==> src/rtl/analogue_multichannel_acquisition.sv <==
// Multi-channel acquisition front end: per-channel decimation, edge trigger on one channel,
// and pre/wait/post capture sequencing onto a circular capture-RAM write port.
module analogue_multichannel_acquisition #(
    parameter int NUM_CH         = 4,
    parameter int SAMPLE_WIDTH   = 8,
    parameter int ADDR_WIDTH     = 10,
    parameter int MAX_DECIM_LOG2 = 8
) (
    input  logic                           clk,
    input  logic                           rst,
    input  logic [NUM_CH*SAMPLE_WIDTH-1:0] adc_data,
    input  logic                           adc_valid,
    input  logic                           arm,
    input  logic                           force_trig,
    input  logic [3:0]                     decim_log2,
    input  logic [1:0]                     decim_mode,
    input  logic [2:0]                     trig_channel,
    input  logic [SAMPLE_WIDTH-1:0]        trig_level,
    input  logic                           trig_edge,
    input  logic [ADDR_WIDTH-1:0]          pre_count,
    input  logic [ADDR_WIDTH-1:0]          post_count,
    output logic                           wr_en,
    output logic [ADDR_WIDTH-1:0]          wr_addr,
    output logic [NUM_CH*SAMPLE_WIDTH-1:0] wr_data,
    output logic                           trigger,
    output logic [ADDR_WIDTH-1:0]          trig_addr,
    output logic                           busy,
    output logic                           done
);
    localparam int SW    = SAMPLE_WIDTH;
    localparam int SUM_W = SAMPLE_WIDTH + MAX_DECIM_LOG2;
    localparam int CW    = MAX_DECIM_LOG2 + 1;

    typedef enum logic [2:0] {S_IDLE, S_PRE, S_WAIT, S_POST, S_DONE} state_t;
    state_t state;

    logic [3:0]            dlog;
    logic [1:0]            mode;
    logic [2:0]            tch;
    logic [SW-1:0]         lvl;
    logic                  falling;
    logic [ADDR_WIDTH-1:0] pre_lat, post_lat, wcnt, next_addr;
    logic [CW-1:0]         dcnt, last_idx;
    logic [SW-1:0]         prev_smp;
    logic                  hist_vld, force_pend;

    logic signed [SUM_W:0] unused_sign;
    logic [SW-1:0]         samp      [NUM_CH];
    logic [SUM_W-1:0]      sum_acc   [NUM_CH];
    logic [SUM_W-1:0]      sum_n     [NUM_CH];
    logic [SW-1:0]         pk_acc    [NUM_CH];
    logic [SW-1:0]         pk_n      [NUM_CH];
    logic [SW-1:0]         first_acc [NUM_CH];
    logic [SW-1:0]         first_n   [NUM_CH];
    logic [SW-1:0]         dec_val   [NUM_CH];
    logic [NUM_CH*SW-1:0]  dec_packed;
    logic [SW-1:0]         trig_cur;
    logic                  active, blk_end, edge_hit, hit;

    function automatic logic [SW-1:0] avg_trunc(input logic [SUM_W-1:0] s, input logic [3:0] sh);
        avg_trunc = SW'(s >> sh);
    endfunction

    function automatic logic [SW-1:0] peak_sel(input logic [1:0] md, input logic [SW-1:0] a,
                                               input logic [SW-1:0] b);
        if (md == 2'd2) peak_sel = (a > b) ? a : b;
        else            peak_sel = (a < b) ? a : b;
    endfunction

    assign unused_sign = '0;
    assign active   = (state == S_PRE) || (state == S_WAIT) || (state == S_POST);
    assign last_idx = CW'((32'd1 << dlog) - 32'd1);
    assign blk_end  = active && adc_valid && (dcnt == last_idx);

    // Block result includes the beat that completes it, so the output register sees it one clock later
    always_comb begin
        dec_packed = '0;
        trig_cur   = '0;
        for (int c = 0; c < NUM_CH; c++) begin
            samp[c] = adc_data[c*SW +: SW];
            if (dcnt == '0) begin
                sum_n[c]   = SUM_W'(samp[c]);
                pk_n[c]    = samp[c];
                first_n[c] = samp[c];
            end else begin
                sum_n[c]   = sum_acc[c] + SUM_W'(samp[c]);
                pk_n[c]    = peak_sel(mode, samp[c], pk_acc[c]);
                first_n[c] = first_acc[c];
            end
            case (mode)
                2'd0:    dec_val[c] = first_n[c];
                2'd1:    dec_val[c] = avg_trunc(sum_n[c], dlog);
                default: dec_val[c] = pk_n[c];
            endcase
            dec_packed[c*SW +: SW] = dec_val[c];
            if (tch == 3'(c)) trig_cur = dec_val[c];
        end
    end

    assign edge_hit = hist_vld && (falling ? (prev_smp > lvl && trig_cur <= lvl)
                                           : (prev_smp < lvl && trig_cur >= lvl));
    assign hit = edge_hit || force_pend || force_trig;

    always_ff @(posedge clk) begin
        if (active && adc_valid && !arm) begin
            for (int c = 0; c < NUM_CH; c++) begin
                sum_acc[c]   <= sum_n[c];
                pk_acc[c]    <= pk_n[c];
                first_acc[c] <= first_n[c];
            end
        end
    end

    always_ff @(posedge clk) begin
        if (rst) begin
            state      <= S_IDLE;
            wr_en      <= 1'b0;
            wr_addr    <= '0;
            wr_data    <= '0;
            trigger    <= 1'b0;
            trig_addr  <= '0;
            busy       <= 1'b0;
            done       <= 1'b0;
            dcnt       <= '0;
            wcnt       <= '0;
            next_addr  <= '0;
            hist_vld   <= 1'b0;
            force_pend <= 1'b0;
        end else begin
            wr_en   <= 1'b0;
            trigger <= 1'b0;
            if (arm) begin
                dlog       <= (decim_log2 > 4'(MAX_DECIM_LOG2)) ? 4'(MAX_DECIM_LOG2) : decim_log2;
                mode       <= decim_mode;
                tch        <= (int'(trig_channel) >= NUM_CH) ? 3'd0 : trig_channel;
                lvl        <= trig_level;
                falling    <= trig_edge;
                pre_lat    <= pre_count;
                post_lat   <= post_count;
                state      <= (pre_count == '0) ? S_WAIT : S_PRE;
                busy       <= 1'b1;
                done       <= 1'b0;
                dcnt       <= '0;
                wcnt       <= '0;
                next_addr  <= '0;
                wr_addr    <= '0;
                hist_vld   <= 1'b0;
                force_pend <= 1'b0;
            end else begin
                if (state == S_WAIT && force_trig) force_pend <= 1'b1;
                if (active && adc_valid) dcnt <= blk_end ? '0 : CW'(dcnt + 1'b1);
                if (blk_end) begin
                    wr_en     <= 1'b1;
                    wr_data   <= dec_packed;
                    wr_addr   <= next_addr;
                    next_addr <= ADDR_WIDTH'(next_addr + 1'b1);
                    prev_smp  <= trig_cur;
                    hist_vld  <= 1'b1;
                    case (state)
                        S_PRE: begin
                            if (wcnt == ADDR_WIDTH'(pre_lat - 1'b1)) begin
                                state <= S_WAIT;
                                wcnt  <= '0;
                            end else begin
                                wcnt <= ADDR_WIDTH'(wcnt + 1'b1);
                            end
                        end
                        S_WAIT: begin
                            if (hit) begin
                                trigger    <= 1'b1;
                                trig_addr  <= next_addr;
                                force_pend <= 1'b0;
                                wcnt       <= '0;
                                if (post_lat == '0) begin
                                    state <= S_DONE;
                                    busy  <= 1'b0;
                                    done  <= 1'b1;
                                end else begin
                                    state <= S_POST;
                                end
                            end
                        end
                        S_POST: begin
                            if (wcnt == ADDR_WIDTH'(post_lat - 1'b1)) begin
                                state <= S_DONE;
                                busy  <= 1'b0;
                                done  <= 1'b1;
                            end else begin
                                wcnt <= ADDR_WIDTH'(wcnt + 1'b1);
                            end
                        end
                        default: ;
                    endcase
                end
            end
        end
    end
endmodule
==> config.mk <==
export PLATFORM = asap7
export DESIGN_NAME = analogue_multichannel_acquisition
export DESIGN_NICKNAME = d
export VERILOG_FILES = /design/src/rtl/analogue_multichannel_acquisition.sv
export SDC_FILE = /design/constraint.sdc
export NUM_CORES = 1
export LEC_CHECK = 0
export BUFFER_PORTS_ARGS = -buffer_cell BUFx2_ASAP7_75t_R
export CORE_ASPECT_RATIO = 0.8
export CORE_MARGIN = 1
export CORE_UTILIZATION = 63
export CORNER = BC
export CTS_CLUSTER_DIAMETER = 10
export DETAILED_ROUTE_END_ITERATION = 16
export PLACE_DENSITY = 0.84
export SYNTH_ARGS = -nofsm -noshare
export SYNTH_HDL_FRONTEND = slang
export SYNTH_SLANG_ARGS = --single-unit
==> constraint.sdc <==
# times in ps, capacitances in fF
create_clock -name clk -period 840 [get_ports clk]
set_clock_uncertainty 5 [all_clocks]
set_input_delay 168 -clock clk [delete_from_list [all_inputs] [get_ports clk]]
set_output_delay 168 -clock clk [all_outputs]
set_load 0.5 [all_outputs]
== Word-level counts from Yosys, hierarchy flattened ==
Memories as Yosys holds them, arrays and structs flattened.
Index checks and enable logic that the tools add are counted.
Storage, ports and cells
  bits in registers: 136
  bits in writable memories: 128
  output and inout port bits: 56
  logic and storage cells: 172
  memories: 3
Cells by class
  add/sub/neg operators: 10
  $lt $le $gt $ge: 14
  eq/ne operators: 19
  shift operators: 5
  multiplexer cells: 64
  bitwise gates (word level): 4
  reduce and logical (&&, ||, !) cells: 32
Memories
  sum_acc: depth 4, bits a word 16, rd ports 4, clocked after memory_dff 0, wr ports 4, line 49  | logic [SUM_W-1:0] sum_acc [NUM_CH];
  first_acc: depth 4, bits a word 8, rd ports 4, clocked after memory_dff 0, wr ports 4, line 53  | logic [SW-1:0] first_acc [NUM_CH];
  pk_acc: depth 4, bits a word 8, rd ports 4, clocked after memory_dff 0, wr ports 4, line 51  | logic [SW-1:0] pk_acc [NUM_CH];
Operators by type and width (count)
  $mux W8: 24
  $add A16 B8 Y16: 4
  $mux W16: 4
  $pmux W8 S2: 4
  $shr A16 B4 Y8: 4
  $gt A8 B8 Y1: 5
  $lt A8 B8 Y1: 5
  $mux W10: 3
  $pmux W10 S3: 1
  $add A10 B1 Y10 const B: 2
  $eq A10 B10 Y1: 2
  $logic_not A10 Y1: 2
  $sub A10 B1 Y10 const B: 2
  $mux W3: 6
  $mux W1: 17
  $reduce_and A5 Y1: 3
  $eq A3 B2 Y1 const B: 4
  $add A9 B1 Y9 const B: 1
  $eq A9 B9 Y1: 1
  $logic_not A9 Y1: 1
  $mux W9: 1
  $ne A3 B2 Y1 const B: 3
  $pmux W3 S3: 1
  $shl A1 B4 Y9 const A: 1
  27 further kinds: 47

== Depth between registers and ports, before layout ==
Gate-level depths: netlist of run 1.
An unclocked memory read counts as a cell.
  word-level depth: 20
  gate-level depth with buffers: 24
  mapped depth without buffers: 23

== Worst setup path after synthesis of run 1 ==
OpenSTA, ideal clock, no wires.
  path kind: input to register
  start: input port adc_data[16]
  end: register trig_addr[0]
  library setup time: 15.2 ps
  data arrival time: 653.6 ps
  required time: 819.8 ps
  slack: 166.2 ps
  stages on the path: 24
  buffers on the path: 2
  cell sequence: BUFx2 -> AND2x2 -> FAx1 -> INVx1 -> FAx1 -> INVx1 -> MAJx2 -> AO21x1 -> AO21x1 -> OA211x2 -> OR4x1 -> AO21x1 -> AO222x2 -> NOR3x1 -> OAI22x1 -> OR3x2 -> XNOR2x2 -> OR4x1 -> OR4x1 -> AO21x2 -> AO21x1 -> BUFx4f -> NAND2x1 -> OA211x2
On the way
  longest elaborated chain between the ends: 14
  elaborated cells on any way between the ends: 22
Ends and longest elaborated chain
  from (decl): line 11  | input logic [NUM_CH*SAMPLE_WIDTH-1:0] adc_data,
  branches (longest 4 deep; another with $add A16 B8 Y16)
  $pmux W8 S2 *: line 90  | case (mode)
  $mux W8 * (2 in series): line 96  | if (tch == 3'(c)) trig_cur = dec_val[c];
  $ge A8 B8 Y1 or $le A8 B8 Y1 (tied branches): line 101, 100
  $logic_and A1 B1 Y1 (on tied branches): line 101, 100
  $mux W1 *: line 100  | assign edge_hit = hist_vld && (falling ? (prev_smp > lvl && trig_cur <= lvl)
  $logic_and A1 B1 Y1 *: line 100
  $logic_or A1 B1 Y1 * (2 in series): line 102  | assign hit = edge_hit || force_pend || force_trig;
  $reduce_and A4 Y1 (no line) *
  to (signal assigned): line 171  | trig_addr <= next_addr;
  to (decl): line 26  | output logic [ADDR_WIDTH-1:0] trig_addr,
Every way passes the cells marked *.
A chain may end at the register's enable or synchronous reset.

== Worst setup path after layout of run 1 ==
  start: input port adc_data[16]
  end: register trig_addr[2]
Same word-level chain as after synthesis.

==> results of run 1 <==
## cell usage after synthesis (all sizes together), types with 17 or more instances
library cell / count
OA22: 17
INV: 251
OR3: 101
DFFHQN: 264
AND2: 183
OA31: 29
AOI22: 17
AO31: 19
OAI21: 56
AOI21: 42
XNOR2: 76
XOR2: 21
OA211: 119
NAND2: 194
AND4: 34
AO21: 264
AND3: 157
AOI211: 24
AO22: 51
OR4: 49
OR2: 51
AO32: 58
BUF: 194
NOR2: 143
OA21: 145
AO221: 47
## flip-flops by register name, summed over array words and instances, names as in the netlist, 2 cells and up
register	flops
dlog	4
dcnt	9
lvl	8
next_addr	10
wcnt	10
trig_addr	10
tch	3
prev_smp	8
pk_acc	32
first_acc	32
pre_lat	10
sum_acc	64
mode	2
post_lat	10
wr_addr	10
state	3
wr_data	32
## cell families after synthesis
logic type / Yosys count
AO/OA/AOI/OAI: 961
XOR/XNOR: 97
adder cells (fa/ha/maj): 20
buffers and inverters: 445
flip-flops: 264
AND/OR/NAND/NOR: 950
## final cells by class
type	count	share of cell area
clock buffers	21	0.0174
well taps	188	0.0164
flip-flops and latches	264	0.230
clock inverters	8	0.00558
multi-input cells	2028	0.665
repair buffers	142	0.0320
inverters	251	0.0332
## power by group
group	switching [mW]	leakage, nW	internal, mW
Sequential	0.0784	41.2	0.553
Clock	0.202	6.81	0.207
Combinational	0.330	170	0.299
## stage by stage
| step | setup WS (ps) | total power [mW] | cell area (sq um) | cells | util |
|---|---|---|---|---|---|
| after CTS | 172 | 1.66 | 335 | 2902 | 0.650 |
| after floorplan | 166 | 1.20 | 327 | 2737 | - |
| final | 160 | 1.67 | 335 | 2902 | 0.650 |
| after global routing | 148 | 1.70 | 335 | 2902 | 0.650 |
| after detailed placement | 103 | 1.26 | 327 | 2873 | 0.635 |
| after global placement | 110 | 1.25 | 327 | 2873 | 0.635 |
## worst max-delay path by stage
stage / endpoint / cells after the start
2_1_floorplan: trig_addr[0]$_SDFFE_PP0P_ / 24
5_1_grt: trig_addr[2]$_SDFFE_PP0P_ / 23
3_5_place_dp: trig_addr[7]$_SDFFE_PP0P_ / 23
6_report: trig_addr[2]$_SDFFE_PP0P_ / 23
4_1_cts: trig_addr[2]$_SDFFE_PP0P_ / 23
3_3_place_gp: trig_addr[8]$_SDFFE_PP0P_ / 23
## metal layers
layer,up-vias,global-route usage
M7,-,0
M6,0,0
M5,31,0.0326
M4,310,0.0713
M3,2842,0.307
M2,14361,0.387
M1,9802,-
==> results by group, run 1 <==
Global route
  • GRT overflow: 0
  • Largest net degree at the start of global routing: 75
  • First-pass GRT wire length: 13,000 um
  • Gr usage total: 0.163
  • Vias in the first global route: 23.4k

Floorplan
  • Die Ht: 22.4 um
  • Number of top-level pins: 131
  • Core box area: 515 sq um
  • Row cnt: 75
  • Die ar.: 614 sq um
  • Initial Util: 0.635
  • Die X: 27.5 um

Worst hold path
  • Hold Path End: hist_vld$_SDFFE_PP0P_
  • Hold/Removal Path Class: reg -> reg
  • Hold path start: hist_vld$_SDFFE_PP0P_
  • Hold path cells: 1

Route
  • WL M4: 1720 um
  • Top sig layer: M6
  • DRT Pass-1 Iters: 6
  • WL final: 8770 um
  • # DRC: 0
  • Via density: 9.42
  • Routed M3 length: 3940 um
  • M2 Wirelength: 2810 um
  • Starting DRT DRC Count: 979
  • Antenna viol nets, final: 0
  • Drt wl/cell: 3.02 um
  • Vias: 27.3k

Yosys
  • Seq/Total Area, Yosys: 0.236
  • Syn avg cell area: 0.119 sq um
  • Synth top area share: 0.236
  • Unique masters post-synth: 59
  • YS warnings: 1
  • Largest family of logic cells by synthesized area: compound AO/OA/AOI/OAI gates
  • Synth Net Count: 2,818
  • Post-synthesis adder-cell area fraction: 0.00937
  • Area share of xor/xnor cells in the synthesized design: 0.0479
  • Synth Flop Type: DFFHQNx1
  • Asr flop ratio synth: 0
  • Synth top area cells: DFFHQNx1, AO21x1, NAND2x1
  • Largest area contributor in the netlist: DFFHQNx1
  • Gate Count Post-Synth: 2,737
  • #FFs+latches synth: 264
  • Simple-Gate Fraction of Synth Area: 0.265
  • Compound-Gate Fraction of Synth Area: 0.359
  • Mapped cell area: 327 sq um

Critical path
  • Most frequent CP cell: AO21x1
  • Crit path largest cell delay: 61 ps
  • Worst EP required: 892 ps
  • CP Launch Type: primary input
  • Delay-heaviest family, CP: compound AO/OA/AOI/OAI gates
  • Cell Chain, Critical Path: BUFx2, AND2x2, FAx1, INVx1, FAx1, INVx1, MAJx2, AO21x1, AO21x1, OA211x2, OR4x1, AO21x1, AO222x2, NOR3x1, OAI22x1, OR3x2, XNOR2x2, OR4x1, OR4x1, AO21x2, AO21x1, NAND2x1, OA211x2
  • FF-to-FF End: trig_addr[2]$_SDFFE_PP0P_
  • Reg-to-reg startpoint: dcnt[2]$_SDFFE_PP0P_
  • Slack of the worst reg-to-reg path: 180 ps
  • Crit Path Max Fanout: 21
  • Crit-path slowest cell: AO21x1
  • CP Capture Type: flop
  • Reg2Reg Depth: 19
  • Crit path from: adc_data[16]
  • CP Buf/Inv Count: 3
  • Arrival time worst endpoint: 732 ps
  • Critical path class: in -> reg

STA
  • RSZ-0062 raised after global routing: no
  • Final period util: 0.810
  • Slew margin rel.: 0.243
  • Fmax: 1470 MHz
  • Setup tns final: 0 ps
  • Final Hold Vio Count: 0
  • Hold_ws: 32.1 ps
  • Min cycle time layout: 680 ps
  • Final setup fails: 0
  • Worst-Margin Slew: 242 ps
  • Pins over their slew limit: 0

Cells and area
  • Multi-input logic area: 223 sq um
  • Ant. Diodes: 0
  • Most frequent cells in the layout: AO21x1, DFFHQNx1, INVx1
  • Fin nets: 2,785
  • Sequential cell area: 77.0 sq um
  • Commonest non-fill, non-tap cell in the layout: AO21x1
  • Share of layout cells above drive strength 1: 0.336
  • Area Growth Syn to Fin: 2.43%
  • Fillers: 2,643

Clock network
  • Cts bufs inserted: 17
  • Clock tree sinks: 264
  • Clock Tree Buf Depth: 3
  • Post-CTS Hold Fix Bufs: 0
  • Number of post-CTS setup repair buffers: 0
  • H-tree depth: 1
  • Post-CTS sizing: 0
  • CTS tree: built
  • Worst-skew pair later-pin latency: 72 ps
  • Clock transition at path regs: 15 ps
  • Root Driver: BUFx8

Power
  • Pwr/cell area: 4990 nW/um^2
  • Leak: 218 nW
  • Peak supply drop: 2.40 mV

Placed design
  • Port bufs: 130
  • DP HPWL: 6300 um
  • Placer Congestion: 0.682

Run
  • Max-cap violations: 0

Outcome
  • Status: complete, no violations
Note: power is estimated with default switching activity, not from simulation.
==> inputs of run 2 (changes only) <==
clock period = 699 ps   (was 840 ps; I/O delays follow)
==> run 2 against run 1 <==
Compared with the run above: power increased by 18%; non-clock buffer count grew 15; wire length hardly changed; global-route usage hardly changed; clock power is 12% higher; count of clock-buffer cells in the layout stayed put; die area stayed put; combinational power grew 21%; sequential share of layout area is essentially flat; sequential power up 19%; via count rose by 0.63%.
==> results by group, run 2 (synthesis results as in run 1) <==
Outcome
  • Status: complete, no violations (unchanged)

Critical path
  • Reg-to-reg startpoint: dcnt[2]$_SDFFE_PP0P_ (unchanged)
  • Crit-path slowest cell: AO221x2 (was AO21x1)
  • Critical path class: in -> reg (unchanged)
  • Worst EP required: 752 ps (was 892 ps)
  • Crit path from: adc_data[8] (was adc_data[16])
  • Slack of the worst reg-to-reg path: 92 ps (was 180 ps)
  • Arrival time worst endpoint: 662 ps (was 732 ps)
  • FF-to-FF End: trig_addr[6]$_SDFFE_PP0P_ (was trig_addr[2]$_SDFFE_PP0P_)
  • CP Launch Type: primary input (unchanged)
  • Cell Chain, Critical Path: BUFx2, AND2x2, FAx1, INVx1, MAJx2, AO221x1, AND3x1, OA211x2, OR2x2, AO33x2, AO21x1, AO221x1, AO22x1, AO221x2, XNOR2x1, OR4x1, OR4x1, AO21x2, AO21x1, BUFx3, NAND2x1, OA211x2 (was BUFx2, AND2x2, FAx1, INVx1, FAx1, INVx1, MAJx2, AO21x1, AO21x1, OA211x2, OR4x1, AO21x1, AO222x2, NOR3x1, OAI22x1, OR3x2, XNOR2x2, OR4x1, OR4x1, AO21x2, AO21x1, NAND2x1, OA211x2)
  • Reg2Reg Depth: 19 (unchanged)
  • Crit path largest cell delay: 33 ps (was 61 ps)
  • CP Capture Type: flop (unchanged)
  • Crit Path Max Fanout: 21 (unchanged)

Worst hold path
  • Hold/Removal Path Class: reg -> reg (unchanged)
  • Hold path start: hist_vld$_SDFFE_PP0P_ (unchanged)
  • Hold Path End: hist_vld$_SDFFE_PP0P_ (unchanged)
  • Hold path cells: 1 (unchanged)

Global route
  • First-pass GRT wire length: 13,000 um (about the same)
  • GRT overflow: 0 (unchanged)
  • Vias in the first global route: 23.3k (was 23.4k)
  • Largest net degree at the start of global routing: 72 (was 75)
  • Gr usage total: 0.163 (about the same)

STA
  • Slew margin rel.: 0.244 (was 0.243)
  • Pins over their slew limit: 0 (unchanged)
  • Setup tns final: 0 ps (unchanged)
  • Final Hold Vio Count: 0 (unchanged)
  • Final setup fails: 0 (unchanged)
  • Worst-Margin Slew: 242 ps (about the same)
  • Final period util: 0.872
  • RSZ-0062 raised after global routing: no (unchanged)
  • Fmax: 1640 MHz
  • Min cycle time layout: 610 ps

Power
  • Pwr/cell area: 5900 nW/um^2 (was 4990 nW/um^2)
  • Tot Pwr: 1.98 mW (was 1.67 mW)
  • Leak: 219 nW (was 218 nW)
  • Peak supply drop: 3.51 mV (was 2.40 mV)

Cells and area
  • Final instance area: 335 sq um (about the same)
  • Largest register FFs: 64 (unchanged)
  • Fillers: 2,625 (was 2,643)
  • Fin nets: 2,800 (was 2,785)
  • Share of layout cells above drive strength 1: 0.339 (was 0.336)
  • Area Growth Syn to Fin: 2.62% (was 2.43%)
  • Commonest non-fill, non-tap cell in the layout: AO21x1 (unchanged)
  • Biggest register: sum_acc (unchanged)
  • Ant. Diodes: 0 (unchanged)
  • Most frequent cells in the layout: AO21x1, DFFHQNx1, INVx1 (unchanged)

Clock network
  • Clock tree sinks: 264 (unchanged)
  • Cts bufs inserted: 17 (unchanged)
  • Clock Tree Buf Depth: 3 (unchanged)
  • CTS tree: built (unchanged)
  • Number of post-CTS setup repair buffers: 0 (unchanged)
  • Root Driver: BUFx8 (unchanged)
  • H-tree depth: 1 (unchanged)
  • Worst-skew pair later-pin latency: 73 ps (was 72 ps)
  • Post-CTS sizing: 0 (unchanged)
  • Clock transition at path regs: 13 ps (was 15 ps)
  • Post-CTS Hold Fix Bufs: 0 (unchanged)

Placed design
  • DP HPWL: 6440 um (was 6300 um)
  • Placer Congestion: 0.671 (was 0.682)
  • Post-placement cell area: 328 sq um (was 327 sq um)
  • Port bufs: 130 (unchanged)

Route
  • Drt wl/cell: 3.01 um (was 3.02 um)
  • # DRC: 0 (unchanged)
  • Starting DRT DRC Count: 1,031 (was 979)
  • DRT Pass-1 Iters: 5 (was 6)
  • Antenna viol nets, final: 0 (unchanged)
  • WL final: 8770 um (about the same)
  • Via density: 9.44 (was 9.42)
  • Vias: 27.5k (was 27.3k)

Floorplan
  • Initial Util: 0.635 (unchanged)
  • Die Ht: 22.4 um (unchanged)
  • Die ar.: 614 sq um (unchanged)
  • Die X: 27.5 um (unchanged)
  • Row cnt: 75 (unchanged)
  • Number of top-level pins: 131 (unchanged)
  • Core box area: 515 sq um (unchanged)

Run
  • Max-cap violations: 0 (unchanged)
==> run 2: worst max path at each step <==
stage | end | slack (ps) | cells after the start
floorplan | trig_addr[0]$_SDFFE_PP0P_ | 53 | 24
global placement | trig_addr[8]$_SDFFE_PP0P_ | 30 | 24
detailed placement | trig_addr[6]$_SDFFE_PP0P_ | 25 | 24
CTS | trig_addr[6]$_SDFFE_PP0P_ | 99 | 24
global route | trig_addr[8]$_SDFFE_PP0P_ | 82 | 24
finish | trig_addr[6]$_SDFFE_PP0P_ | 89 | 22
==> run 2: layout make-up <==
type                    count  area (sq um)  share of cell area
multi-input cells        2028           223               0.664
flip-flops and latches    264          77.0               0.230
repair buffers            157          12.1              0.0362
inverters                 251          11.1              0.0332
clock buffers              21          5.55              0.0166
well taps                 188          5.48              0.0163
clock inverters             6          1.34             0.00400
==> run 2: where the power goes <==
group	internal, mW	switching (mW)	leakage, nW
Combinational	0.360	0.404	171
Clock	0.230	0.231	6.10
Sequential	0.664	0.0877	41.2
==> run 2: per-layer routing <==
metal | vias to the layer above | GRT usage | routed length, um
M1 | 9829 | - | -
M2 | 14455 | 0.383 | 2790
M3 | 2909 | 0.307 | 3920
M4 | 298 | 0.0808 | 1760
M5 | 26 | 0.0292 | 273
M6 | 2 | 0.000200 | 25
M7 | - | 0.000546 | 3
==> run 2: worst max-delay path: cells and delay by family <==
family / cells / cell delay (ps)
AO/OA/AOI/OAI: 10 / 246
XOR/XNOR: 1 / 17
adder cells (fa/ha/maj): 2 / 54
buffers and inverters: 3 / 63
AND/OR/NAND/NOR: 6 / 132
==> run 2: metrics by stage <==
stage | util | std cells | hold slack [ps] | setup WS (ps)
floorplan | - | 2737 | 30.2 | 53.4
global placement | 0.638 | 2888 | 31.4 | 30.5
global route | 0.651 | 2915 | 33.2 | 82.2
finish | 0.651 | 2915 | 32.7 | 89.2
detailed placement | 0.638 | 2888 | 32.2 | 24.7
CTS | 0.651 | 2915 | 32.5 | 99.0
==> inputs of run 3 (changes only) <==
CORE_UTILIZATION = 41   (was 63)
PLACE_DENSITY = unset   (was 0.84)
==> run 3 against run 2 <==
Compared with the run above: via count up 0.21%; register-to-register slack got worse by 5 ps; final area rose by 1.3%; wire length grew 11%; largest power group unchanged; highest routed layer is now M6.
==> results by group, run 3 (synthesis results as in run 1) <==
Critical path
  • Worst EP required: 761 ps (was 752 ps)
  • Arrival time worst endpoint: 674 ps (was 662 ps)
  • Crit path largest cell delay: 58 ps (was 33 ps)
  • Crit Path Max Fanout: 32 (was 21)
  • CP Capture Type: flop (unchanged)
  • Crit-path slowest cell: NAND3x2 (was AO221x2)
  • Delay-heaviest family, CP: simple AND/OR/NAND/NOR gates (was compound AO/OA/AOI/OAI gates)
  • Critical path class: reg -> reg (was in -> reg)
  • CP Launch Type: flop (was primary input)
  • Cell Chain, Critical Path: AND3x2, NAND3x2, BUFx3, AND2x2, OAI21x1, AND4x1, AO221x1, AO222x2, OA31x2, OA21x2, OR4x1, AND2x2, OR4x1, AO31x2, NAND2x1, OA211x2, AO31x2, NOR2x1, AO32x1 (was BUFx2, AND2x2, FAx1, INVx1, MAJx2, AO221x1, AND3x1, OA211x2, OR2x2, AO33x2, AO21x1, AO221x1, AO22x1, AO221x2, XNOR2x1, OR4x1, OR4x1, AO21x2, AO21x1, BUFx3, NAND2x1, OA211x2)
  • CP Buf/Inv Count: 1 (was 3)

Power
  • Peak supply drop: 3.06 mV (was 3.51 mV)
  • Pwr/cell area: 6160 nW/um^2 (was 5900 nW/um^2)
  • Leak: 222 nW (was 219 nW)

Clock network
  • Clock transition at path regs: 13 ps (about the same)
  • Worst-skew pair later-pin latency: 73 ps (about the same)
  • Post-CTS Hold Fix Bufs: 0 (unchanged)
  • Clock Tree Buf Depth: 3 (unchanged)
  • Cts bufs inserted: 20 (was 17)
  • Clock tree sinks: 264 (unchanged)
  • H-tree depth: 1 (unchanged)
  • Root Driver: BUFx8 (unchanged)
  • CTS tree: built (unchanged)
  • Number of post-CTS setup repair buffers: 0 (unchanged)
  • Post-CTS sizing: 0 (unchanged)

Cells and area
  • Commonest non-fill, non-tap cell in the layout: AO21x1 (unchanged)
  • Biggest register: sum_acc (unchanged)
  • Fin nets: 2,813 (was 2,800)
  • Sequential cell area: 77.0 sq um (unchanged)
  • Non-filler cells, final: 2,977 (was 2,915)
  • Largest register FFs: 64 (unchanged)
  • Share of layout cells above drive strength 1: 0.343 (was 0.339)
  • Most frequent cells in the layout: AO21x1, DFFHQNx1, INVx1 (unchanged)
  • Ant. Diodes: 0 (unchanged)
  • Fillers: 3,964 (was 2,625)
  • Area Growth Syn to Fin: 4.00% (was 2.62%)
  • Multi-input logic area: 223 sq um (unchanged)

STA
  • RSZ-0062 raised after global routing: no (unchanged)
  • Final setup fails: 0 (unchanged)
  • Final period util: 0.875 (was 0.872)
  • Fmax: 1630 MHz (was 1640 MHz)
  • Worst-Margin Slew: 218 ps (was 242 ps)
  • Slew margin rel.: 0.318 (was 0.244)
  • Final Hold Vio Count: 0 (unchanged)
  • Setup tns final: 0 ps (unchanged)
  • Pins over their slew limit: 0 (unchanged)
  • Min cycle time layout: 612 ps (was 610 ps)

Route
  • Starting DRT DRC Count: 849 (was 1,031)
  • Via density: 9.26 (was 9.44)
  • DRT Pass-1 Iters: 6 (was 5)
  • Antenna viol nets, final: 0 (unchanged)
  • Drt wl/cell: 3.26 um (was 3.01 um)
  • WL final: 9710 um (was 8770 um)
  • # DRC: 0 (unchanged)
  • Vias: 27.6k (was 27.5k)

Global route
  • Vias in the first global route: 23.1k (was 23.3k)
  • Gr usage total: 0.122 (was 0.163)
  • GRT overflow: 0 (unchanged)
  • First-pass GRT wire length: 14,000 um (was 13,000 um)
  • Largest net degree at the start of global routing: 56 (was 72)

Placed design
  • Port bufs: 130 (unchanged)
  • DP HPWL: 7200 um (was 6440 um)
  • Placer Congestion: 0.630 (was 0.671)
  • Placed cells: 2,943 (was 2,888)

Floorplan
  • Core box area: 792 sq um (was 515 sq um)
  • Number of top-level pins: 131 (unchanged)
  • Die X: 33.6 um (was 27.5 um)
  • Die Ht: 27.3 um (was 22.4 um)
  • Die ar.: 915 sq um (was 614 sq um)
  • Row cnt: 93 (was 75)
  • Initial Util: 0.413 (was 0.635)

Worst hold path
  • Hold/Removal Path Class: reg -> reg (unchanged)

Outcome
  • Status: complete, no violations (unchanged)

Run
  • Max-cap violations: 0 (unchanged)
==> run 3: cell types whose count changed in the layout (fill, tap and decap cells not counted), sizes merged <==
cell  previous run  this run
BUF            178       193
INV            254       256
==> run 3: worst paths after layout <==
path	from	cells after the start	slack (ps)	endpoint
setup / recovery	dcnt[2]$_SDFFE_PP0P_	19	87	wcnt[9]$_SDFFE_PP0P_
hold / removal	hist_vld$_SDFFE_PP0P_	1	32	hist_vld$_SDFFE_PP0P_
setup reg to reg	dcnt[2]$_SDFFE_PP0P_	19	87	wcnt[9]$_SDFFE_PP0P_
hold reg to reg	hist_vld$_SDFFE_PP0P_	1	32	hist_vld$_SDFFE_PP0P_
==> run 3: final cells by class <==
| cell class | instances | area share |
|---|---|---|
| Clock inverter | 8 | 0.00455 |
| Clock buffer | 26 | 0.0222 |
| Multi-Input combinational cell | 2028 | 0.655 |
| Tap cell | 233 | 0.0200 |
| Inverter | 251 | 0.0327 |
| Timing Repair Buffer | 167 | 0.0386 |
| Sequential cell | 264 | 0.227 |
==> run 3: report_power, final <==
part | total (mW) | switching (mW) | internal, mW
registers | 0.755 | 0.0899 | 0.665
clock network | 0.568 | 0.250 | 0.318
logic | 0.771 | 0.408 | 0.363
==> run 3: metrics by stage <==
| step | cell area (sq um) | worst slack (ps) | util | total power, mW | hold slack (ps) |
|---|---|---|---|---|---|
| 5_1_grt | 340 | 80.3 | 0.429 | 2.14 | 32.9 |
| 2_1_floorplan | 327 | 53.4 | - | 1.44 | 30.2 |
| 4_1_cts | 340 | 100 | 0.429 | 2.09 | 32.4 |
| 3_3_place_gp | 331 | 27.2 | 0.418 | 1.52 | 31.5 |
| 6_report | 340 | 87.1 | 0.429 | 2.09 | 32.0 |
| 3_5_place_dp | 331 | 20.4 | 0.418 | 1.53 | 32.2 |
==> run 3: routing by layer <==
metal	up-vias	wire [um]	global-route usage
M5	10	250	0.0203
M7	-	0	0
M4	217	1460	0.0498
M6	0	11	0
M3	2379	4190	0.221
M2	15114	3810	0.309
M1	9858	-	-
